--- src/rtl/iv_port_bank_if.sv ---
// IV bus and TX FIFO stream signals between the 8X305 side and one iv_port_bank.
// The master side drives the selects, strobes, CPU data and consumer ready.
interface iv_port_bank_if;
    logic       LB;
    logic       RB;
    logic       SC;
    logic       WC;
    logic [7:0] iv_in;
    logic [7:0] iv_out;
    logic       iv_oe;
    logic [7:0] fifo_data;
    logic       fifo_valid;
    logic       fifo_ready;

    modport master (
        output LB, RB, SC, WC, iv_in, fifo_ready,
        input  iv_out, iv_oe, fifo_data, fifo_valid
    );

    modport slave (
        input  LB, RB, SC, WC, iv_in, fifo_ready,
        output iv_out, iv_oe, fifo_data, fifo_valid
    );
endinterface

--- src/rtl/iv_port_bank.sv ---
// Addressable 8X305 IV-bus peripheral bank: byte latches with read-back,
// an optional TX FIFO behind one port, and a status/flag port.
module iv_port_bank #(
    parameter int         BANK       = 0,
    parameter logic [7:0] BASE_ADDR  = 8'h00,
    parameter int         NPORTS     = 4,
    parameter int         FIFO_PORT  = 0,
    parameter int         FIFO_DEPTH = 4
) (
    input  logic                clk,
    input  logic                reset,
    iv_port_bank_if.slave       bus,
    output logic [8*NPORTS-1:0] port_q,
    output logic                irq
);

    localparam bit              FIFO_EN = (FIFO_PORT < NPORTS);
    localparam int              PW      = (FIFO_DEPTH > 1) ? $clog2(FIFO_DEPTH) : 1;
    localparam int              CW      = $clog2(FIFO_DEPTH + 1);
    localparam logic [7:0]      NP8     = 8'(NPORTS);
    localparam logic [7:0]      FP8     = 8'(FIFO_PORT);
    localparam logic [CW-1:0]   DEPTH_C = CW'(FIFO_DEPTH);

    // The bus carries every byte inverted and bit-reversed; the coding is its own inverse.
    function automatic logic [7:0] iv_code(input logic [7:0] x);
        logic [7:0] r;
        for (int i = 0; i < 8; i++) r[i] = ~x[7-i];
        return r;
    endfunction

    logic [7:0]    addr_q, addr_d;
    logic [7:0]    latch_q [NPORTS];
    logic [7:0]    latch_d [NPORTS];
    logic [7:0]    mem_q [FIFO_DEPTH];
    logic [7:0]    mem_d [FIFO_DEPTH];
    logic [PW-1:0] wr_ptr_q, wr_ptr_d, rd_ptr_q, rd_ptr_d;
    logic [CW-1:0] count_q, count_d;
    logic          ovf_q, ovf_d, unf_q, unf_d, irq_q, irq_d;

    logic [7:0] v_in, off, rd_val, stat_val;
    logic [6:0] count_w;
    logic       sel, hit_port, hit_stat, hit_fifo;
    logic       sc_cyc, wr_cyc, rd_cyc;
    logic       full, pop, push, push_ok, ovf_set, unf_set, stat_wr;

    always_comb begin
        v_in     = iv_code(bus.iv_in);
        sel      = ((BANK != 0) ? !bus.RB : !bus.LB) && (bus.LB != bus.RB);
        off      = addr_q - BASE_ADDR;
        hit_port = off < NP8;
        hit_stat = off == NP8;
        hit_fifo = FIFO_EN && (off == FP8);
        sc_cyc   = sel && bus.SC;
        wr_cyc   = sel && bus.WC && !bus.SC;
        rd_cyc   = sel && !bus.SC && !bus.WC;
        full     = count_q == DEPTH_C;
        pop      = (count_q != '0) && bus.fifo_ready;
        push     = wr_cyc && hit_fifo;
        push_ok  = push && (!full || pop);
        ovf_set  = push && full && !pop;
        unf_set  = rd_cyc && hit_fifo && (count_q == '0);
        stat_wr  = wr_cyc && hit_stat;
    end

    always_comb begin
        addr_d   = sc_cyc ? v_in : addr_q;
        latch_d  = latch_q;
        mem_d    = mem_q;
        wr_ptr_d = wr_ptr_q;
        rd_ptr_d = rd_ptr_q;
        for (int i = 0; i < NPORTS; i++) begin
            if (wr_cyc && off == 8'(i)) latch_d[i] = v_in;
        end
        if (push_ok) begin
            mem_d[wr_ptr_q] = v_in;
            wr_ptr_d        = wr_ptr_q + 1'b1;
        end
        if (pop) rd_ptr_d = rd_ptr_q + 1'b1;
        count_d = count_q + CW'(push_ok) - CW'(pop);
        // A new overflow outranks a simultaneous status-write clear.
        ovf_d   = (ovf_q && !stat_wr) || ovf_set;
        unf_d   = (unf_q && !stat_wr) || unf_set;
        irq_d   = ovf_d;
    end

    always_ff @(posedge clk or negedge reset) begin
        if (!reset) begin
            addr_q   <= '0;
            wr_ptr_q <= '0;
            rd_ptr_q <= '0;
            count_q  <= '0;
            ovf_q    <= 1'b0;
            unf_q    <= 1'b0;
            irq_q    <= 1'b0;
            for (int i = 0; i < NPORTS; i++) latch_q[i] <= '0;
            for (int i = 0; i < FIFO_DEPTH; i++) mem_q[i] <= '0;
        end else begin
            addr_q   <= addr_d;
            wr_ptr_q <= wr_ptr_d;
            rd_ptr_q <= rd_ptr_d;
            count_q  <= count_d;
            ovf_q    <= ovf_d;
            unf_q    <= unf_d;
            irq_q    <= irq_d;
            latch_q  <= latch_d;
            mem_q    <= mem_d;
        end
    end

    always_comb begin
        count_w  = 7'(count_q);
        stat_val = {(count_w[6] ? 6'h3F : count_w[5:0]), ovf_q, unf_q};
        rd_val   = hit_stat ? stat_val : 8'h00;
        for (int i = 0; i < NPORTS; i++) begin
            if (off == 8'(i)) rd_val = latch_q[i];
        end
        for (int i = 0; i < NPORTS; i++) port_q[8*i +: 8] = latch_q[i];
    end

    // The drive enable is gated by reset so the shared bus is released the instant reset asserts.
    assign bus.iv_oe      = reset && rd_cyc && (hit_port || hit_stat);
    assign bus.iv_out     = bus.iv_oe ? iv_code(rd_val) : 8'hFF;
    assign bus.fifo_valid = count_q != '0;
    assign bus.fifo_data  = bus.fifo_valid ? mem_q[rd_ptr_q] : 8'h00;
    assign irq            = irq_q;

endmodule

--- src/flat_wrapper.sv ---
// flat-port wrapper written by rule: the top's interface ports become plain ports
module iv_port_bank_flat 
#(
    parameter int         BANK       = 0,
    parameter logic [7:0] BASE_ADDR  = 8'h00,
    parameter int         NPORTS     = 4,
    parameter int         FIFO_PORT  = 0,
    parameter int         FIFO_DEPTH = 4
)
  (clk, reset, port_q, irq, bus_LB, bus_RB, bus_SC, bus_WC, bus_iv_in, bus_fifo_ready, bus_iv_out, bus_iv_oe, bus_fifo_data, bus_fifo_valid);
  iv_port_bank_if bus_i ();
  input  logic clk;
  input  logic reset;
  output logic [8*NPORTS-1:0] port_q;
  output logic irq;
  input wire logic [$bits(bus_i.LB)-1:0] bus_LB;
  input wire logic [$bits(bus_i.RB)-1:0] bus_RB;
  input wire logic [$bits(bus_i.SC)-1:0] bus_SC;
  input wire logic [$bits(bus_i.WC)-1:0] bus_WC;
  input wire logic [$bits(bus_i.iv_in)-1:0] bus_iv_in;
  input wire logic [$bits(bus_i.fifo_ready)-1:0] bus_fifo_ready;
  output wire logic [$bits(bus_i.iv_out)-1:0] bus_iv_out;
  output wire logic [$bits(bus_i.iv_oe)-1:0] bus_iv_oe;
  output wire logic [$bits(bus_i.fifo_data)-1:0] bus_fifo_data;
  output wire logic [$bits(bus_i.fifo_valid)-1:0] bus_fifo_valid;
  assign bus_i.LB = bus_LB;
  assign bus_i.RB = bus_RB;
  assign bus_i.SC = bus_SC;
  assign bus_i.WC = bus_WC;
  assign bus_i.iv_in = bus_iv_in;
  assign bus_i.fifo_ready = bus_fifo_ready;
  assign bus_iv_out = bus_i.iv_out;
  assign bus_iv_oe = bus_i.iv_oe;
  assign bus_fifo_data = bus_i.fifo_data;
  assign bus_fifo_valid = bus_i.fifo_valid;
  iv_port_bank #(.BANK(BANK), .BASE_ADDR(BASE_ADDR), .NPORTS(NPORTS), .FIFO_PORT(FIFO_PORT), .FIFO_DEPTH(FIFO_DEPTH)) u_core (.clk(clk), .reset(reset), .bus(bus_i), .port_q(port_q), .irq(irq));
endmodule
--- config.mk ---
export PLATFORM = asap7
export DESIGN_NAME = iv_port_bank_flat
export DESIGN_NICKNAME = d
export VERILOG_FILES = /design/src/rtl/iv_port_bank_if.sv /design/src/rtl/iv_port_bank.sv /design/src/flat_wrapper.sv
export SDC_FILE = /design/constraint.sdc
export NUM_CORES = 1
export LEC_CHECK = 0
export BUFFER_PORTS_ARGS = -buffer_cell BUFx4_ASAP7_75t_R
export CORE_AREA = 1.5 1.5 13.4 12.4
export CORNER = WC
export DETAILED_ROUTE_END_ITERATION = 7
export DIE_AREA = 0 0 14.9 13.9
export GPL_TIMING_DRIVEN = 0
export PLACE_DENSITY = 0.88
export SYNTH_ARGS = -nofsm -noshare
export SYNTH_HDL_FRONTEND = slang
export SYNTH_SLANG_ARGS = --single-unit
--- constraint.sdc ---
# times in ps, capacitances in fF
create_clock -name clk -period 630 [get_ports clk]
set_input_delay 126 -clock clk [delete_from_list [all_inputs] [get_ports clk]]
set_output_delay 126 -clock clk [all_outputs]
set_load 0.5 [all_outputs]
Word level (Yosys, flattened, before mapping)
Cells that the tools add are included.
Widths: inputs -> output; s select.
{"block": "totals", "ff_bits": 81, "inputBits": 15, "word_cells": 94}
{"block": "op_classes", "n_addsub": 4, "muxes": 13, "n_lt_le_gt_ge": 4, "reduce_logical": 35, "n_bitwise": 18, "eq_ne": 6}
{"cell": "$mux 8", "n": 9}
{"cell": "$bwmux 32", "n": 1}
{"cell": "$logic_and 1x1->1", "n": 22}
{"cell": "$bmux 8 s2", "n": 1}
{"cell": "$demux 8 s2", "n": 1}
{"cell": "$eq 8x2->1 const B", "n": 2}
{"cell": "$not 1->1", "n": 16}
{"cell": "$eq 8x1->1 const B", "n": 1}
{"cell": "$eq 8x3->1 const B", "n": 1}
{"cell": "$logic_not 8->1", "n": 1}
{"cell": "$lt 8x3->1 const B", "n": 1}
{"cell": "$ge 3x3->1 const B", "n": 2}
{"cell": "$logic_not 1->1", "n": 6}
{"cell": "$not 2->3", "n": 2}
{"cell": "$mux 5", "n": 1}
{"cell": "$add 2x1->2 const B", "n": 2}
{"cell": "$logic_or 1x1->1", "n": 4}
{"cell": "$add 3x1->3", "n": 1}
{"cell": "$eq 3x3->1 const B", "n": 1}
{"cell": "$logic_not 3->1", "n": 1}
{"cell": "$lt 3x1->1 const B", "n": 1}
{"cell": "$reduce_bool 3->1", "n": 1}
{"cell": "$sub 3x1->3", "n": 1}
{"cell": "$ne 1x1->1", "n": 1}

Logic depth before layout (Yosys ltp)
Gate-level depths: netlist of run 1.
{"block": "depth", "depth_word": 8, "mapped_depth": 7}

Worst setup path before layout of run 1
No wires, ideal clock.
{"block": "synth_timing", "path_kind": "reg-to-output", "from": "register u_core.addr_q[6]", "to": "output port bus_iv_out[7]", "t_required_ps": 504.0, "slack_ps": 135.3, "stages_incl_launch_ff": 6, "n_path_buf": 1, "t_arrival_ps": 368.7, "cell_sequence": "DFFASRHQNx1 > AND5x2 > BUFx6f > INVx2 > OR5x1 > OR4x1"}
{"block": "synth_via", "elab_chain_len": 8, "word_cells_on_any_way": 15, "classes_between": "1 x order compare; 4 x eq/ne; 6 x mux; 1 x bitwise; 3 x reduce/logical"}
{"item": "start, declared", "line": "iv_port_bank.sv:31", "rtl": "logic [7:0] addr_q, addr_d;"}
{"item": "start signal, assigned", "line": "iv_port_bank.sv:98", "rtl": "addr_q <= addr_d;"}
{"item": "$eq 8x3->1", "line": "iv_port_bank.sv:51", "rtl": "hit_stat = off == NP8;"}
{"item": "$mux 5", "line": "iv_port_bank.sv:113", "rtl": "rd_val = hit_stat ? stat_val : 8'h00;"}
{"item": "$mux 8 (4 in a row)", "line": "iv_port_bank.sv:115", "rtl": "if (off == 8'(i)) rd_val = latch_q[i];"}
{"item": "$not 1->1", "line": "iv_port_bank.sv:27", "rtl": "for (int i = 0; i < 8; i++) r[i] = ~x[7-i];"}
{"item": "$mux 8 (*)", "line": "iv_port_bank.sv:122", "rtl": "assign bus.iv_out = bus.iv_oe ? iv_code(rd_val) : 8'hFF;"}
{"item": "end, declared", "line": "flat_wrapper.sv:22", "rtl": "output wire logic [$bits(bus_i.iv_out)-1:0] bus_iv_out;"}
Every way passes the cells marked *; elsewhere a longest branch is shown, timed or not.

Final worst setup path of run 1
{"block": "layout_timing", "from": "register u_core.addr_q[5]", "to": "output port bus_iv_out[7]"}
Same word-level chain as after synthesis.

==> results of run 1 <==
-- layer usage --
metal	track usage, %	wire length, um	up-vias
M1	-	-	1909
M5	2.51	56	0
M4	3.19	215	66
M6	0	0	0
M3	19.7	817	454
M2	20.4	509	2875
M7	0	0	-
-- power groups by stage --
stage / clock [mW] / sequential [mW] / combinational (mW)
detailed placement: 0 / 0.124 / 0.110
finish: 0.0687 / 0.120 / 0.115
floorplan: 0 / 0.122 / 0.0788
CTS: 0.0688 / 0.120 / 0.114
global placement: 0 / 0.124 / 0.109
global route: 0.0730 / 0.120 / 0.120
-- metrics by stage --
step / std cells / hold slack (ps) / total power, mW / area [sq um] / util [%]
after floorplan: 562 / 81.1 / 0.201 / 71.8 / -
after CTS: 723 / 62.7 / 0.303 / 82.2 / 65.7
final: 726 / 39.2 / 0.303 / 82.6 / 66.1
after global placement: 697 / 83.7 / 0.233 / 79.9 / 63.9
after global routing: 726 / 38.0 / 0.313 / 82.6 / 66.1
after detailed placement: 697 / 84.2 / 0.235 / 79.9 / 63.9
-- worst paths after layout --
kind | cells past startpoint | slack (ps) | to | start
hold / removal | 1 | 39 | u_core.mem_q[25]$_DFFE_PN0P_ | reset
min in group clk | 2 | 65 | u_core.unf_q$_DFF_PN0_ | bus_WC
setup / recovery | 6 | -5 | bus_iv_out[7] | u_core.addr_q[5]$_DFFE_PN0P_
max in group asynchronous | 1 | 516 | u_core.port_q[11]$_DFFE_PN0P_ | reset
hold reg to reg | 1 | 83 | u_core.mem_q[17]$_DFFE_PN0P_ | u_core.mem_q[17]$_DFFE_PN0P_
setup reg to reg | 7 | 145 | u_core.count_q[1]$_DFF_PN0_ | u_core.addr_q[5]$_DFFE_PN0P_
-- cell type report --
class / count / area [sq um]
clock buffer: 13 / 1.34
fill: 635 / 42.5
inverter: 64 / 2.84
buffer: 42 / 3.21
multi-input combinational: 294 / 31.6
timing repair buffer: 71 / 6.98
tap: 78 / 2.27
tie: 81 / 3.54
sequential: 81 / 30.7
clock inverter: 2 / 0.160
-- flip-flops by register name (all words and copies together) (netlist names) --
register,cells
u_core.addr_q,8
u_core.count_q,3
u_core.mem_q,32
u_core.ovf_q,1
u_core.port_q,32
u_core.rd_ptr_q,2
u_core.unf_q,1
u_core.wr_ptr_q,2
-- timing repair --
| action | 4_1_cts | 5_1_grt |
|---|---|---|
| pin swaps | 4 | 3 |
| hold endpoints to repair | 0 | 0 |
| setup buffers | 11 | 3 |
| setup endpoints to repair | 9 | 9 |
| gates resized for setup | 3 | 10 |
-- logic make-up (layout without fill, tap and decap cells) --
group | count (synthesis) | in the layout
AOI/OAI and AO/OA | 148 | 148
and+or+nand+nor | 139 | 139
buffers and inverters | 106 | 192
DFF | 81 | 81
xor gates and xnor gates | 6 | 6
adders and majority gates | 1 | 1
other | 1 | 81
-- cell usage in the layout (no fill, tap or decap), types with 15 or more instances in the layout --
cell,n
AND3x1,15
NAND2x1,26
AND2x2,19
AOI21x1,70
AND4x1,37
BUFx4,59
INVx1,62
OA21x2,38
DFFASRHQNx1,81
OA211x2,20
BUFx2,54
TIEHIx1,81
==> out/metrics.yaml, run 1 <==
synthTopCellsByArea: "DFFASRHQNx1 (45%), AOI21x1 (12%), OA21x2 (5.7%)"
slew_headroom_pct: 31.3
internal_power_uw: 202
violations: "setup timing"
ys_types: 31
ys_ff_latch: 81
setup_ws_ps: -5.20
swShare_pct: 33.2
grt-ovfl-total: 0
crit_arrival_ps: 509
start_util_pct: 54.6
finalCriticalPeriod_ps: 635
worstPathCellList: "AND5x2, BUFx6f, INVx3, OR5x1, OR4x1, BUFx4f"
firstDrtPassIters: 4
timing.fmax_mhz: 1570
path_max_fanout: 6
grt_use_total_pct: 9.39
skew_ps: 6.37
post-place-ws_ps: -26.6
ys_top_cells_by_count: "DFFASRHQNx1 (81), AOI21x1 (70), INVx1 (63)"
synth_comb_area_leader: "compound AO/OA/AOI/OAI gates"
finalMaxSlewViolations: 0
peakVddDrop_v: 0.00137
hold_path.class: "in2async"
vias_per_cell: 7.31
powerDensity_mw_per_mm2: 3670
synth-compound-area-share_pct: 24.6
clockRootBuffer: "BUFx4"
yosysMostFrequentCell: "DFFASRHQNx1"
route.detailed.drc: 0
die_area_sq_um: 207
worst-endpoint-required_ps: 504
synthFlopType: "DFFASRHQNx1"
die_w_um: 14.9
async_flop_share_pct: 100
worst_pin_slew_ps: 220
power_frac_seq_pct: 39.5
wl_per_cell_um: 2.20
clock_path_buffers: 2
io_pins: 66
syn2layout_area_growth_pct: 21.0
yosys.area.top_type: "DFFASRHQNx1"
grt_max_degree: 83
synth_simple_gate_area_share_pct: 19.9
p_leak_nw: 907
wl_mm: 1.60
max_stage_delay_ps: 100
netlist.area_leader.share_pct: 45.0
die_h_um: 13.9
hold_buffers: 0
detailed_place_hpwl_mm: 1.19
comb_power_share_pct: 37.8
cts_made_buffers: 9
clock_sinks: 81
antenna_cells: 0
grt_pass1_wl_mm: 2.51
drt_iter0_markers: 183
place_congestion: 0.572
clk_latency_ps: 94
synth_area_per_cell_sq_um: 0.142
synth_xor_area_share_pct: 1.41
grt_pass1_vias: 4856
cpMaxStageDelayCell: "DFFASRHQNx1"
antenna_left: 0
critical_path_class: "reg2out"
synthAdderAreaFrac_pct: 0.299
syn_inst: 482
syn_area_sq_um: 68.3
p_clk_share_pct: 22.7
p_switching_uw: 101
finalSetupViolCount: 1
critical_path.startpoint_type: "register"
io_buffer_count: 57
core_area_sq_um: 125
clk_pin_slew_ps: 36
tns_ps: -5.20
run_status: "finished with violations"
path_buf_inv: 3
rows: 39
drive_gt1_share_pct: 34.1
max-cap-violations: 0
cts_tree: "built"
period_share_pct: 101
end_kind: "output pin"
yosysWarnings: 1
hold_viol: 0
nets: 660
htreeDepth: 3
yosysSeqAreaShare_pct: 45.0
rsz0062_at_grt: "true"
crit_family: "simple AND/OR/NAND/NOR gates"
vias: 5304
(Power assumes the default switching activity.)
==> inputs of run 2 (changes only) <==
CORE_AREA = 1.5 1.5 13.6 12.6   (was 1.5 1.5 13.4 12.4)
DIE_AREA = 0 0 15.1 14.1   (was 0 0 14.9 13.9)
clock period = 511 ps   (was 630 ps; I/O delays follow)
==> run 2 against run 1 <==
Net effect:
- the run still ends with setup timing unresolved
- critical path type unchanged
- clock-buffer cell count shrank 2
- largest power group is now combinational cells
- critical path depth unchanged
- combinational power up 57%
- clock power grew 38%
- clock skew is 0.087 ps lower
==> out/metrics.yaml, run 2 (synthesis gave the netlist of run 1 again) <==
finalCriticalPeriod_ps: 601
firstDrtPassIters: 4
clockRootBuffer: "BUFx4"
drive_gt1_share_pct: 36.1
skew_ps: 6.29
io_pins: 66
startpoint: "u_core.addr_q[6]$_DFFE_PN0P_"
htreeDepth: 3
core_area_sq_um: 130
grt_pass1_vias: 4871
worstPathCellList: "AND5x2, BUFx6f, INVx3, OR5x1, OR4x1, BUFx4f"
wl_per_cell_um: 2.20
max_stage_delay_ps: 97
critical_path_class: "reg2out"
vias_per_cell: 7.22
max-cap-violations: 0
finalMaxSlewViolations: 0
reg2reg_slack_ps: 49
swShare_pct: 33.7
worst-endpoint-required_ps: 409
final_cell_mix: "DFFASRHQNx1 (81), TIEHIx1 (81), AOI21x1 (70)"
peakVddDrop_v: 0.00194
total_power_uw: 421
grt-ovfl-total: 0
hold_viol: 0
timing.fmax_mhz: 1660
crit_arrival_ps: 499
power_frac_seq_pct: 34.4
io_buffer_count: 57
run_status: "finished with violations"
nets: 665
rows: 40
powerDensity_mw_per_mm2: 4940
route.detailed.drc: 0
reg2reg_depth: 7
start_util_pct: 52.5
setup_ws_ps: -90.4
rsz0062_at_grt: "true"
wl_mm: 1.62
worst_pin_slew_ps: 247
end_kind: "output pin"
finalSetupViolCount: 9
die_w_um: 15.1
die_area_sq_um: 213
min-delay-start: "bus_WC"
tns_ps: -698
die_h_um: 14.1
slew_headroom_pct: 22.8
cts_made_buffers: 9
antenna_left: 0
clk_pin_slew_ps: 39
drt_iter0_markers: 105
hold_depth: 2
comb_power_share_pct: 43.1
timing.rr.end: "u_core.count_q[2]$_DFF_PN0_"
p_switching_uw: 142
path_buf_inv: 3
violations: "setup timing"
crit_family: "simple AND/OR/NAND/NOR gates"
p_leak_nw: 957
grt_max_degree: 83
detailed_place_hpwl_mm: 1.18
critical_path.startpoint_type: "register"
place_congestion: 0.581
clk_latency_ps: 95
cts_tree: "built"
internal_power_uw: 278
grt_pass1_wl_mm: 2.49
period_share_pct: 118
min_to: "u_core.unf_q$_DFF_PN0_"
path_max_fanout: 6
clock_path_buffers: 2
p_clk_share_pct: 22.5
vias: 5299
grt_use_total_pct: 9.14
r2r_start: "u_core.addr_q[6]$_DFFE_PN0P_"
syn2layout_area_growth_pct: 24.6
cpMaxStageDelayCell: "DFFASRHQNx1"
clock_sinks: 81
antenna_cells: 0
hold_path.class: "in2reg"
run 2: cell types whose count changed in the layout (fill, tap and decap cells not counted), moves of 5 or more:
cell and change:
BUFx4f +5, BUFx4 -11, BUFx6f +9, NAND2x2 +8
BUFx2 -6, NAND2x1 -8
run 2: what timing repair did:
action / in CTS / in global routing
hold buffers: 0 / 0
resized for setup: 25 / 34
setup buffers: 12 / 5
gates cloned: 0 / 2
pin swaps: 7 / 20
endpoints found under the hold margin: 0 / 0
setup endpoints to repair: 18 / 17
run 2: per-layer routing:
layer / wire length, um / global-route usage (%)
M2: 474 / 19.7
M4: 241 / 3.13
M7: 0 / 0
M3: 843 / 19.5
M5: 58 / 2.16
M6: 0 / 0
run 2: layout make-up:
class	count	area, sq um
fillers	617	45.0
multi-input cells	294	32.2
flip-flops and latches	81	30.7
repair buffers	76	7.92
plain buffers	42	3.82
tie cells	81	3.54
inverters	64	2.84
well taps	80	2.33
clock buffers	11	1.33
clock inverters	5	0.437
run 2: power groups by stage:
stage	sequential [mW]	clock [mW]	combinational [mW]
floorplan	0.151	0	0.0971
global placement	0.153	0	0.134
detailed placement	0.153	0	0.136
CTS	0.143	0.0942	0.155
global route	0.145	0.0984	0.189
finish	0.145	0.0945	0.181
run 2: how the worst max path moves through the flow:
stage | slack [ps] | cells past startpoint | endpoint
2_1_floorplan | 40 | 5 | bus_iv_out[7]
3_3_place_gp | -93 | 5 | bus_iv_out[7]
3_5_place_dp | -98 | 5 | bus_iv_out[7]
4_1_cts | -89 | 6 | bus_iv_out[7]
5_1_grt | -103 | 6 | bus_iv_out[7]
6_report | -90 | 6 | bus_iv_out[7]
run 2: metrics by stage:
step           setup WS, ps  util, %  area, sq um  hold WS (ps)  instances
3_5_place_dp          -98.2     61.5         80.0          84.9        699
4_1_cts               -89.0     64.0         83.2          39.1        727
2_1_floorplan          40.1        -         71.8          74.0        562
3_3_place_gp          -93.1     61.5         80.0          83.8        699
6_report              -90.4     65.4         85.1          39.4        734
5_1_grt                -103     65.4         85.1          37.6        734
run 2: worst reg2reg max path, stage delays in order (launching register included):
cell	delay, ps
DFFASRHQNx1	97
AND5x2	74
BUFx6f	36
BUFx2	28
BUFx2	46
AND5x1	74
FAx1	34
XNOR2x2	50
==> inputs of run 3 (changes only) <==
CTS_BUF_LIST = BUFx4_ASAP7_75t_R BUFx8_ASAP7_75t_R BUFx16f_ASAP7_75t_R   (was default)
==> run 3 against run 2 <==
Net effect:
- the run still ends with setup timing unresolved
- worst setup slack improved by 0.79 ps
- core utilization decreased by 0.20 points
- wire length decreased by 1.2%
- sequential cell count unchanged
- first-iteration DRC count decreased by 17%
- clock skew increased by 0.077 ps
- clock power decreased by 13%
- worst hold slack improved by 0.90 ps
- final cell count unchanged
- register-to-register slack about the same
- via count decreased by 0.17%
- sequential power about the same
- largest cell class unchanged
==> out/metrics.yaml, run 3 (synthesis gave the netlist of run 1 again) <==
final_cell_mix: "DFFASRHQNx1 (81), TIEHIx1 (81), AOI21x1 (70)"
cts_tree: "built"
utilization_pct: 65.2
die_area_sq_um: 213
powerDensity_mw_per_mm2: 4830
antenna_left: 0
finalMaxSlewViolations: 0
clock_path_buffers: 2
io_buffer_count: 57
firstDrtPassIters: 4
finalCriticalPeriod_ps: 601
clockRootBuffer: "BUFx4"
cpMaxStageDelayCell: "DFFASRHQNx1"
wl_m2_um: 470
slew_headroom_pct: 23.7
place_congestion: 0.581
start_util_pct: 52.5
setup_ws_ps: -89.6
htreeDepth: 3
path_max_fanout: 6
clk_pin_slew_ps: 39
antenna_cells: 0
cts_made_buffers: 9
syn2layout_area_growth_pct: 24.2
grt_max_degree: 83
path_buf_inv: 3
min-delay-start: "bus_WC"
wl_mm: 1.60
p_leak_nw: 951
worst_pin_slew_ps: 244
post-place-ws_ps: -98.2
tns_ps: -686
core_area_sq_um: 130
reg2reg_slack_ps: 49
peakVddDrop_v: 0.00204
hold_viol: 0
clock_sinks: 81
finalSetupViolCount: 9
max_stage_delay_ps: 97
worst-endpoint-required_ps: 409
nets: 665
grt_pass1_wl_mm: 2.48
wl_per_cell_um: 2.18
worstPathCellList: "AND5x2, BUFx6f, INVx3, OR5x1, OR4x1, BUFx4f"
run_status: "finished with violations"
die_w_um: 15.1
grt-ovfl-total: 0
end_kind: "output pin"
io_pins: 66
clk_latency_ps: 95
timing.fmax_mhz: 1660
crit_family: "simple AND/OR/NAND/NOR gates"
holdWs_ps: 40.3
wl_m3_um: 827
grt_pass1_vias: 4895
wl_m4_um: 244
vias: 5290
drive_gt1_share_pct: 36.1
r2r_start: "u_core.addr_q[6]$_DFFE_PN0P_"
drt_iter0_markers: 87
rows: 40
vias_per_cell: 7.21
violations: "setup timing"
route.detailed.drc: 0
max-cap-violations: 0
hold_buffers: 0
hold_path.class: "in2reg"
crit_arrival_ps: 498
detailed_place_hpwl_mm: 1.18
startpoint: "u_core.addr_q[6]$_DFFE_PN0P_"
critical_path.startpoint_type: "register"
rsz0062_at_grt: "true"
grt_use_total_pct: 9.11
period_share_pct: 118
fillers: 620
die_h_um: 14.1
skew_ps: 6.36
critical_path_class: "reg2out"
total_power_uw: 409
## run 3: cell count changes in the layout (fill, tap and decap cells not counted)
cell | previous run | this run
INVx2 | 1 | 3
BUFx4f | 12 | 11
BUFx6f | 11 | 12
BUFx10 | 2 | 0
## run 3: metrics by stage
| step | cell area, sq um | cells |
|---|---|---|
| 2_1_floorplan | 71.8 | 562 |
| 3_3_place_gp | 80.0 | 699 |
| 3_5_place_dp | 80.0 | 699 |
| 4_1_cts | 82.9 | 727 |
| 5_1_grt | 84.8 | 734 |
| 6_report | 84.8 | 734 |
## run 3: what timing repair did
item                                    CTS  global route
pin swaps                                 7            20
gates cloned                              0             2
endpoints found under the setup margin   18            17
resized for setup                        25            35
setup buffers                            12             5
## run 3: final timing paths
path,to,cells after the start
worst max-delay path,bus_iv_out[7],6
min in group asynchronous,u_core.mem_q[2]$_DFFE_PN0P_,1
max in group asynchronous,u_core.port_q[4]$_DFFE_PN0P_,1
worst max register to register,u_core.count_q[2]$_DFF_PN0_,7
worst min register to register,u_core.mem_q[1]$_DFFE_PN0P_,1
worst min-delay path,u_core.unf_q$_DFF_PN0_,2
## run 3: cell type report
cell class	count	area, sq um	area share [%]
Clock buffer	9	0.919	1.08
Buffer	42	3.82	4.50
Tie cell	81	3.54	4.18
Sequential cell	81	30.7	36.2
Tap cell	80	2.33	2.75
Inverter	64	2.84	3.35
Timing Repair Buffer	76	7.95	9.37
Multi-Input combinational cell	294	32.2	37.9
Clock inverter	7	0.554	0.653
## run 3: power breakdown
part	switching [mW]	internal, mW	total, mW
logic	0.0822	0.0993	0.182
registers	0.00648	0.138	0.145
clock network	0.0529	0.0297	0.0826
total	0.142	0.267	0.409
## run 3: layer usage
| metal | up-vias | part of all wire (%) | GRT usage (%) |
|---|---|---|---|
| M1 | 1919 | - | - |
| M2 | 2855 | 29 | 19.3 |
| M3 | 456 | 52 | 19.6 |
| M4 | 60 | 15 | 3.22 |
| M5 | 0 | 3.5 | 2.18 |
| M6 | 0 | 0 | 0 |
| M7 | - | 0 | 0 |
